==> config.mk <==
export PLATFORM = asap7
export DESIGN_NAME = button_irq_array
export DESIGN_NICKNAME = d
export VERILOG_FILES = /design/src/rtl/button_irq_array.sv
export SDC_FILE = /design/constraint.sdc
export NUM_CORES = 1
export LEC_CHECK = 0
export BUFFER_PORTS_ARGS = -buffer_cell BUFx4_ASAP7_75t_R
export CORE_UTILIZATION = 52
export CORNER = BC
export DETAILED_ROUTE_END_ITERATION = 7
export PLACE_DENSITY_LB_ADDON = 0.05
export SKIP_CTS_REPAIR_TIMING = 1
export SKIP_LAST_GASP = 1
export SYNTH_ARGS = -nofsm -noshare
export SYNTH_HDL_FRONTEND = slang
export SYNTH_SLANG_ARGS = --single-unit
==> constraint.sdc <==
# times in ps, capacitances in fF
create_clock -name clk -period 315 [get_ports clk]
set_clock_uncertainty 5 [all_clocks]
set_input_delay 31.5 -clock clk [delete_from_list [all_inputs] [get_ports clk]]
set_output_delay 31.5 -clock clk [all_outputs]
set_load 2 [all_outputs]
==> src/rtl/button_irq_array.sv <==
// Multi-channel push-button interrupt source in an IEI/IEO daisy chain; optional debounce via BUTTON_DEBOUNCE_EN.
// Latency: in[i] rise to pending[i] is SYNC_STAGES+DEBOUNCE_CYCLES+1 cycles (SYNC_STAGES+1 without debounce).
// Backpressure: pending bits hold until a falling ack edge retires the highest-priority one; no input stalling.
module button_irq_array #(
  parameter int CHANNELS        = 4,
  parameter int SYNC_STAGES     = 2,
  parameter int DEBOUNCE_CYCLES = 16,
  localparam int VW = (CHANNELS > 1) ? $clog2(CHANNELS) : 1
) (
  input  logic                clk,
  input  logic                rst,
  input  logic [CHANNELS-1:0] in,
  input  logic [CHANNELS-1:0] ie,
  input  logic                iei,
  input  logic                ack,
  output logic                ieo,
  output logic                irq,
  output logic [VW-1:0]       vector,
  output logic [CHANNELS-1:0] pending
);

  logic [SYNC_STAGES-1:0][CHANNELS-1:0] sync_q, sync_d;
  logic [CHANNELS-1:0] s, f, prev_q, prev_d, rise, set, clr, pending_q, pending_d;
  logic                ack_q, ack_d, ack_fall, any_pend;
  logic [VW-1:0]       sel;

  // Stage 0 takes the raw pin; the last stage is the synchronized level.
  always_comb begin
    sync_d = {sync_q[SYNC_STAGES-2:0], in};
    s      = sync_q[SYNC_STAGES-1];
  end

`ifdef BUTTON_DEBOUNCE_EN
  localparam int CW = $clog2(DEBOUNCE_CYCLES + 1);
  localparam logic [CW-1:0] CNT_MAX = CW'(DEBOUNCE_CYCLES - 1);

  logic [CHANNELS-1:0] filt_q, filt_d;
  logic [CW-1:0]       cnt_q [CHANNELS];
  logic [CW-1:0]       cnt_d [CHANNELS];

  always_comb begin
    filt_d = filt_q;
    for (int i = 0; i < CHANNELS; i++) begin
      cnt_d[i] = '0;
      if (s[i] != filt_q[i]) begin
        if (cnt_q[i] == CNT_MAX) filt_d[i] = s[i];
        else                     cnt_d[i]  = cnt_q[i] + CW'(1);
      end
    end
  end

  always_ff @(posedge clk) begin
    if (rst) begin
      filt_q <= '0;
      for (int i = 0; i < CHANNELS; i++) cnt_q[i] <= '0;
    end else begin
      filt_q <= filt_d;
      for (int i = 0; i < CHANNELS; i++) cnt_q[i] <= cnt_d[i];
    end
  end

  assign f = filt_q;
`else
  assign f = s;
`endif

  always_comb begin
    prev_d   = f;
    rise     = f & ~prev_q;
    set      = rise & ie;
    any_pend = |pending_q;
    sel      = '0;
    for (int i = CHANNELS - 1; i >= 0; i--) begin
      if (pending_q[i]) sel = VW'(i);
    end
    irq      = iei & any_pend;
    ieo      = iei & ~any_pend;
    ack_d    = ack;
    ack_fall = ack_q & ~ack;
    clr      = '0;
    for (int i = 0; i < CHANNELS; i++) begin
      clr[i] = ack_fall & irq & (sel == VW'(i));
    end
    // A fresh edge beats a same-cycle acknowledge on that channel.
    pending_d = (pending_q & ~clr) | set;
  end

  always_ff @(posedge clk) begin
    if (rst) begin
      sync_q    <= '0;
      prev_q    <= '0;
      pending_q <= '0;
      ack_q     <= 1'b1;
    end else begin
      sync_q    <= sync_d;
      prev_q    <= prev_d;
      pending_q <= pending_d;
      ack_q     <= ack_d;
    end
  end

  assign vector  = sel;
  assign pending = pending_q;

endmodule
# Word-level counts from Yosys, hierarchy flattened
# Index checks and enable logic that the tools add are counted.
dict set report totals {
  wordCells 30
  latchBits 0
  mem_bits_rw 0
  n_memories 0
  regBits 17
  romBits 0
}
dict set report classes {
  shift 0
  div 0
  n_eq_ne 3
  bitwise_logic 16
  n_mul 0
  reduce_logical 2
  mux 4
  n_addsub 0
  magnitude_cmp 0
}
# operator n
set op_table {}
lappend op_table {{bitwise AND 4 bit} 3}
lappend op_table {{bitwise AND 1 bit} 8}
lappend op_table {{2-to-1 mux 2 bit} 4}
lappend op_table {{inverter 4 bit} 2}
lappend op_table {{== test 2 bit (second input constant)} 2}
lappend op_table {{OR 4 bit} 1}
lappend op_table {{OR reduction 4 bit} 1}
lappend op_table {{== test 2 x 1 -> 1 bit (second input constant)} 1}
lappend op_table {{zero test 2 bit} 1}
lappend op_table {{inverter 1 bit} 2}

# Longest topological paths before layout
# Gate-level depths: netlist (run 1).
dict set report depth {
  word_depth 9
  ltp_mapped 3
}

# Least setup slack after synthesis (run 1)
# Ideal clock, no wire load.
dict set report synth_path {
  path_type {reg-to-output}
  from {register pending_q[2] (netlist: pending[2])}
  to {output port ieo}
  arrival_ps 94.9
  path_buffers 0
  slack_ps 183.6
  path_stages_with_launch 3
  path_cell_list {DFFHQNx1 > AND4x1 > AND2x2}
}
dict set report synth_via {
  elab_chain_cells 3
}
# element line_no
set synth_lines {}
lappend synth_lines {{start: declaration} 23} ;# logic [CHANNELS-1:0] s, f, prev_q, prev_d, rise, set, clr, pending_q, pending_d;
lappend synth_lines {{start signal: assignment} 97} ;# pending_q <= pending_d;
lappend synth_lines {{OR reduction 4 bit} 71} ;# any_pend = |pending_q;
lappend synth_lines {{inverter 1 bit} 77} ;# ieo = iei & ~any_pend;
lappend synth_lines {{bitwise AND 1 bit} 77}
lappend synth_lines {{end: declaration} 16} ;# output logic ieo,
# Every way passes these cells.

# Final worst setup path (run 1)
# Same ends and word-level chain as after synthesis.

==> results_dict.tcl, run 1 <==
set metrics [dict create \
    status "complete, no violations" \
    netlist_top_cells_area "DFFHQNx1, NOR2x1, AND2x2, AO33x2, AO32x1" \
    ctsLongestPathBuffers 2 \
    setup_viol 0 \
    design_area_sq_um 11.3 \
    cts_made_buffers 3 \
    slew_viol_final 0 \
    antenna_cells 0 \
    ys_ff_latch 17 \
    r2r-end "pending[3]" \
    switching_power_uw 33.2 \
    rr_worst_depth 3 \
    clk_latency_ps 31 \
    grt_first_pass_wirelength_um 206 \
    hold_viol_final 0 \
    ys_types 16 \
    max_freq_mhz 5350 \
    initial_core_util_pct 56.1 \
    yosysSeqAreaShare_pct 59.3 \
    synth_top_area_share_pct 59.3 \
    arrival_ps 150 \
    grt.total_usage_pct 4.60 \
    hold_end "sync_d[7]" \
    placed_area_sq_um 11.0 \
    path_clk_slew_ps 20 \
    drt_iter0_markers 1 \
    drt_pass1_iterations 2 \
    period_share_pct 59.3 \
    cts_tree "built" \
    yosys.area.top_type "DFFHQNx1" \
    regArea_sq_um 4.96 \
    worstHoldStart "in[3]" \
    postRouteAntennaNets 0 \
    power.share.sequential_pct 58.9 \
    n_fill_cell 89 \
    syn_area_per_cell_sq_um 0.155 \
    pwr-share-clk_pct 27.9 \
    synthesis.nets 66 \
    synthFlopType "DFFHQNx1" \
    clock-sinks 17 \
    whs_ps 10.0 \
    power_density_nw_per_um2 13000 \
    io_buffers 19 \
    synth_cells 54 \
    setup-tns-final_ps 0 \
    criticalPathCategory "reg -> out" \
    utilization_pct 75.5 \
    yosys-top-cells-count "DFFHQNx1, NOR2x1, AND2x2, INVx1" \
    path_max_fanout 5 \
    root_buffer "BUFx2" \
    yosys_warnings 1 \
    drc 0 \
    syn_to_final_growth_pct 34.7 \
    min_path_cells 2 \
    rows 14 \
    synth.most_common_cell "DFFHQNx1" \
    cap_viol_max_count 0 \
    rrSetupSlack_ps 191 \
    vias 498 \
    peakVddDrop_v 0.00306 \
    period_minus_slack_ps 187 \
    drt_wl_total_um 116 \
    p_sw_share_pct 22.8 \
    synth_area_sq_um 8.35 \
    cp-end-kind "primary output" \
    multi_input_area_sq_um 2.96 \
    pwr-share-comb_pct 13.2 \
    dieHeight_um 6.01 \
    critPathRequiredTime_ps 279 \
    leakagePower_uw 0.00670 \
    grt_overflow 0 \
    hold_class "in -> reg" \
    worst-slew-pin-transition_ps 40.2 \
    rsz0062_at_grt "false" \
    nNetsFinal 89 \
    grt_max_degree 13 \
    p_int_uw 113 \
    grt_pass1_vias 521 \
    cp-start-kind "flip-flop" \
    die_x_um 6.01 \
    core-area_sq_um 14.9 \
    avgRoutedWirePerCell_um 1.12 \
    gp_congestion 0.489 \
    hpwl_um 99.3 \
    io_pins 20 \
    dieArea_sq_um 36.1 \
    drive_gt1_share_pct 46.1 \
    vias_per_cell 4.79 \
    crit-reg2reg-launch "pending[0]" \
    ys_async_sr_fraction_pct 0 \
    cts_max_level 1 \
    slew_headroom_pct 87.4 \
]
-- power by group through the flow --
stage | Clock (uW) | Combinational, uW | Sequential [uW]
floorplan | 0 | 10.5 | 88.9
global placement | 0 | 19.4 | 89.0
detailed placement | 0 | 19.5 | 89.1
CTS | 41.3 | 19.6 | 86.0
global route | 43.7 | 20.2 | 86.1
finish | 40.7 | 19.4 | 86.0
-- placed cells by master (no fill, tap or decap) --
master,count
OR2x2,1
AOI21x1,1
AO32x1,2
AO33x2,2
OR5x1,1
OR4x1,2
NAND2x2,1
INVx2,2
INVx1,4
OR3x1,1
AND4x1,1
DFFHQNx1,17
BUFx4,19
AND2x2,6
NOR2x1,11
AO21x1,1
BUFx2,4
-- metal layers --
metal | wire length (um) | track usage [%] | part of all wire (%) | up-vias
M1 | - | - | - | 224
M6 | 0 | 0 | 0 | 0
M2 | 48 | 9.31 | 41 | 243
M7 | 0 | 0 | 0 | -
M5 | 6 | 2.11 | 5.2 | 0
M3 | 49 | 8.68 | 42 | 24
M4 | 12 | 2.53 | 10 | 7
-- worst max path at each step --
stage          startpoint  endpoint  slack, ps
2_1_floorplan  pending[2]       ieo        184
3_3_place_gp   pending[2]       ieo        167
3_5_place_dp   pending[2]       ieo        165
4_1_cts        pending[2]       ieo        128
5_1_grt        pending[2]       ieo        123
6_report       pending[2]       ieo        128
-- stage by stage --
stage | instances | power, uW | setup WS [ps]
5_1_grt | 104 | 150 | 123
2_1_floorplan | 54 | 99.4 | 184
6_report | 104 | 146 | 128
4_1_cts | 104 | 147 | 128
3_3_place_gp | 100 | 108 | 167
3_5_place_dp | 100 | 109 | 165
-- flip-flops by register name, indices dropped and copies added, names as in the netlist --
name     flops
ack_q        1
f            4
pending      4
prev_q       4
sync_d       4
-- kinds of logic after synthesis --
group                  count (synthesis)  synth area share, %
flip-flops                            17                 59.3
AND/OR/NAND/NOR                       24                 26.7
buffers and inverters                  7                 5.24
AO/OA/AOI/OAI                          6                 8.73
-- layout make-up --
cell class	instances	area share (%)
clock buffers	4	2.59
inverters	6	2.59
multi-input cells	30	26.3
flip-flops and latches	17	44.0
well taps	28	7.25
repair buffers	19	17.2
-- critical path, cell delays in order (launching register included) --
cell      delay, ps
DFFHQNx1         54
AND4x1           30
AND2x2           17
BUFx4            18
(Power assumes the default switching activity.)
==> run 2, diff against run 1 <==
Settings changed: CORE_UTILIZATION 52 to 44.
Clock period 315 ps to 165 ps, I/O delays scaled along.
==> results_dict.tcl, run 2 (same netlist as run 1, synthesis figures left out) <==
set metrics [dict create \
    status "complete, no violations" \
    design_area_sq_um 12.5 \
    ctsLongestPathBuffers 2 \
    power_density_nw_per_um2 23100 \
    root_buffer "BUFx2" \
    period_minus_slack_ps 162 \
    hold_class "in -> reg" \
    slew_viol_final 0 \
    path_delay_family "flip-flops" \
    whs_ps 5.70 \
    core-area_sq_um 17.5 \
    critPathRequiredTime_ps 144 \
    cap_viol_max_count 0 \
    avgRoutedWirePerCell_um 1.16 \
    vias_per_cell 4.78 \
    cp-end-kind "primary output" \
    critPathSlowestCell "DFFHQNx1" \
    cp.buffers_inverters 2 \
    cp-start-kind "flip-flop" \
    hold_viol_final 0 \
    drive_gt1_share_pct 57.1 \
    path_clk_slew_ps 21 \
    grt_pass1_vias 561 \
    drc 0 \
    rsz0062_at_grt "true" \
    arrival_ps 141 \
    period_share_pct 98.4 \
    setup_slack_ps 2.62 \
    fin_cells 121 \
    setup_viol 0 \
    max_freq_mhz 6160 \
    vias 578 \
    criticalPathCategory "reg -> out" \
    antenna_cells 0 \
    layout_commonest_cell "BUFx4" \
    clk_latency_ps 32 \
    clock-sinks 17 \
    gp_congestion 0.485 \
    placed_area_sq_um 11.0 \
    initial_core_util_pct 47.7 \
    grt.total_usage_pct 4.39 \
    crit_chain "INVx1 > AO21x1 > AND2x2 > BUFx4" \
    place_ws_ps 30.6 \
    slew_headroom_pct 89.8 \
    dieHeight_um 6.36 \
    layout_common_cells "BUFx4, DFFHQNx1, BUFx2" \
    cts_max_level 1 \
    dp.cells 102 \
    drt_iter0_markers 9 \
    io_buffers 19 \
    cts_made_buffers 3 \
    leakagePower_uw 0.00797 \
    peakVddDrop_v 0.00519 \
    io_pins 20 \
    path_max_fanout 3 \
    grt_overflow 0 \
    cpPeakStageDelay_ps 45 \
    grt_first_pass_wirelength_um 220 \
    hpwl_um 98.2 \
    nNetsFinal 104 \
    postRouteAntennaNets 0 \
    die_x_um 6.36 \
    cts_tree "built" \
    syn_to_final_growth_pct 50.1 \
    drt_wl_total_um 140 \
    drt_pass1_iterations 2 \
    grt_max_degree 13 \
    rows 15 \
    dieArea_sq_um 40.4 \
    utilization_pct 71.7 \
    worst-slew-pin-transition_ps 32.5 \
]
[run 2: cell types whose count changed in the layout (fill, tap and decap cells not counted), sizes merged]
cell	previous run	this run
BUF	23	38
[run 2: path summary, 6_finish.rpt]
kind,startpoint,to,slack (ps),depth (start not counted)
min reg2reg,sync_d[4],f[0],28,1
max reg2reg,pending[1],pending[3],36,4
max,pending[1],vector[0],3,4
min,in[1],sync_d[5],6,3
[run 2: final cells by class]
cell class	count	area, sq um
clock buffer	4	0.292
fill	99	4.96
inverter	6	0.292
multi-input combinational	30	2.96
sequential	17	4.99
tap	30	0.875
timing repair buffer	34	3.13
[run 2: routing by layer]
metal	global-route usage, %	vias up	routed length (um)
M3	7.91	27	65
M1	-	254	-
M4	2.58	11	12
M5	2.74	0	6
M7	0	-	0
M2	8.54	286	56
M6	0	0	0
[run 2: metrics by stage]
| step | TNS, ps | total power [uW] |
|---|---|---|
| after floorplan | 0 | 190 |
| after global placement | 0 | 207 |
| after detailed placement | 0 | 207 |
| after CTS | -13.4 | 283 |
| after global routing | -3.40 | 296 |
| final | 0 | 289 |
[run 2: power by group]
| group | total [uW] | switching [uW] | internal, uW |
|---|---|---|---|
| logic | 45.3 | 16.5 | 28.8 |
| clock network | 79.9 | 47.5 | 32.4 |
| registers | 164 | 3.76 | 160 |
[run 2: worst min-delay path: stages]
cell and delay (ps):
BUFx2 10, BUFx4 17, AND2x2 13
==> run 3, diff against run 2 <==
Settings changed: ABC_AREA set to 1, CORE_UTILIZATION 44 to 46.
==> results_dict.tcl, run 3 <==
set metrics [dict create \
    power.total_uw 332 \
    netlist_top_cells_area "DFFHQNx1, NAND3x1, AND2x2, OAI21x1, NOR3x1" \
    slew_viol_final 0 \
    root_buffer "BUFx2" \
    slew_headroom_pct 84.9 \
    peakVddDrop_v 0.00715 \
    utilization_pct 71.4 \
    ys_types 17 \
    rows 16 \
    nNetsFinal 113 \
    ys_async_sr_fraction_pct 0 \
    regArea_sq_um 4.99 \
    grt_max_degree 12 \
    gp_congestion 0.481 \
    grt_first_pass_wirelength_um 225 \
    power_density_nw_per_um2 23500 \
    postRouteAntennaNets 0 \
    setup_slack_ps 1.52 \
    core-area_sq_um 19.8 \
    layout_common_cells "BUFx4, DFFHQNx1, BUFx2" \
    cts_max_level 1 \
    criticalPathCategory "reg -> out" \
    avgRoutedWirePerCell_um 1.08 \
    io_pins 20 \
    wl_m4_um 13 \
    grt_overflow 0 \
    r2r-end "pending[3]" \
    yosys.area.top_type "DFFHQNx1" \
    grt_pass1_vias 595 \
    rrSetupSlack_ps 29 \
    fin_cells 132 \
    arrival_ps 142 \
    rr_worst_depth 6 \
    ctsLongestPathBuffers 2 \
    dieHeight_um 6.62 \
    antenna_cells 0 \
    synth.most_common_cell "DFFHQNx1" \
    setup_viol 0 \
    synth_top_area_share_pct 50.4 \
    cp-end-kind "primary output" \
    syn_area_per_cell_sq_um 0.154 \
    syn_to_final_growth_pct 44.1 \
    cts_made_buffers 3 \
    max_freq_mhz 6120 \
    n_fill_cell 100 \
    yosys_warnings 1 \
    drc 0 \
    drt_wl_total_um 142 \
    place_ws_ps 28.4 \
    wl_m3_um 67 \
    yosys-top-cells-count "DFFHQNx1, AND2x2, INVx1, NOR2x1, OAI21x1" \
    worst-slew-pin-transition_ps 48.4 \
    hold_end "pending[0]" \
    synthesis.nets 76 \
    cp-start-kind "flip-flop" \
    hold_class "in -> reg" \
    vias 618 \
    cap_viol_max_count 0 \
    path_max_fanout 4 \
    dp.cells 113 \
    initial_core_util_pct 49.6 \
    ys_ff_latch 17 \
    synth_cells 64 \
    min_path_cells 3 \
    path_clk_slew_ps 21 \
    hold_viol_final 0 \
    period_minus_slack_ps 163 \
    synth_area_sq_um 9.83 \
    cts_tree "built" \
    top_layer_used "M5" \
    layout_commonest_cell "BUFx4" \
    yosysSeqAreaShare_pct 50.4 \
    crit-reg2reg-launch "pending[1]" \
    leakagePower_uw 0.00901 \
    rsz0062_at_grt "true" \
    whs_ps 3.87 \
    period_share_pct 99.1 \
    clock-sinks 17 \
    io_buffers 19 \
    vias_per_cell 4.68 \
    die_x_um 6.62 \
    critPathRequiredTime_ps 144 \
    synthFlopType "DFFHQNx1" \
    drt_pass1_iterations 2 \
    clk_latency_ps 33 \
    drt_iter0_markers 1 \
    grt.total_usage_pct 4.30 \
    status "complete, no violations" \
    hpwl_um 109 \
    drive_gt1_share_pct 57.0 \
    wl_m2_um 53 \
    multi_input_area_sq_um 4.32 \
    worstHoldStart "ie[0]" \
    dieArea_sq_um 43.8 \
]
run 3: cell types whose count changed in the layout (fill, tap and decap cells not counted), sizes merged, moves of 2 or more:
| cell | before | now |
|---|---|---|
| AO32 | 2 | 0 |
| AO33 | 2 | 0 |
| NAND2 | 1 | 6 |
| NAND3 | 0 | 4 |
| NOR2 | 11 | 8 |
| NOR3 | 0 | 3 |
| OAI21 | 0 | 5 |
| OR4 | 2 | 0 |
run 3: layer usage:
| metal | up-vias | GRT usage (%) |
|---|---|---|
| M7 | - | 0 |
| M4 | 10 | 3.24 |
| M3 | 25 | 8.01 |
| M6 | 0 | 0 |
| M1 | 270 | - |
| M5 | 0 | 2.61 |
| M2 | 313 | 7.48 |
run 3: final cells by class:
cell class	instances	share of cell area (%)
clock buffer	4	3.19
inverter	7	2.47
multi-input combinational	38	30.5
sequential	17	35.2
tap	32	6.59
timing repair buffer	34	22.0
run 3: cells by family (layout without fill, tap and decap cells):
logic type	Yosys count	after routing	synth area share, %
AO/OA/AOI/OAI	7	7	8.01
buffers and inverters	9	45	5.64
flip-flops	17	17	50.4
AND/OR/NAND/NOR	31	31	35.9
run 3: per-stage QoR:
stage / area, sq um / TNS, ps
6_report: 14.2 / 0
5_1_grt: 14.2 / -9.16
4_1_cts: 12.9 / -25.7
3_5_place_dp: 12.5 / 0
3_3_place_gp: 12.5 / 0
2_1_floorplan: 9.83 / 0
run 3: report_power, final:
group / internal [uW] / total (uW) / switching (uW)
sequential: 160 / 165 / 4.32
combinational: 30.5 / 53.1 / 22.5
clock: 65.4 / 115 / 49.2
run 3: how the worst max path moves through the flow:
stage	slack [ps]	start	to	cells past startpoint
global route	-4	pending[1]	irq	5
detailed placement	28	pending[2]	irq	4
global placement	30	pending[3]	vector[0]	4
CTS	-11	pending[2]	irq	4
finish	2	pending[0]	ieo	3
floorplan	40	pending[0]	pending[3]	4
run 3: critical path, stage by stage (launching register included):
cell      delay, ps
DFFHQNx2         50
AND2x2           20
AND4x1           21
BUFx4            19
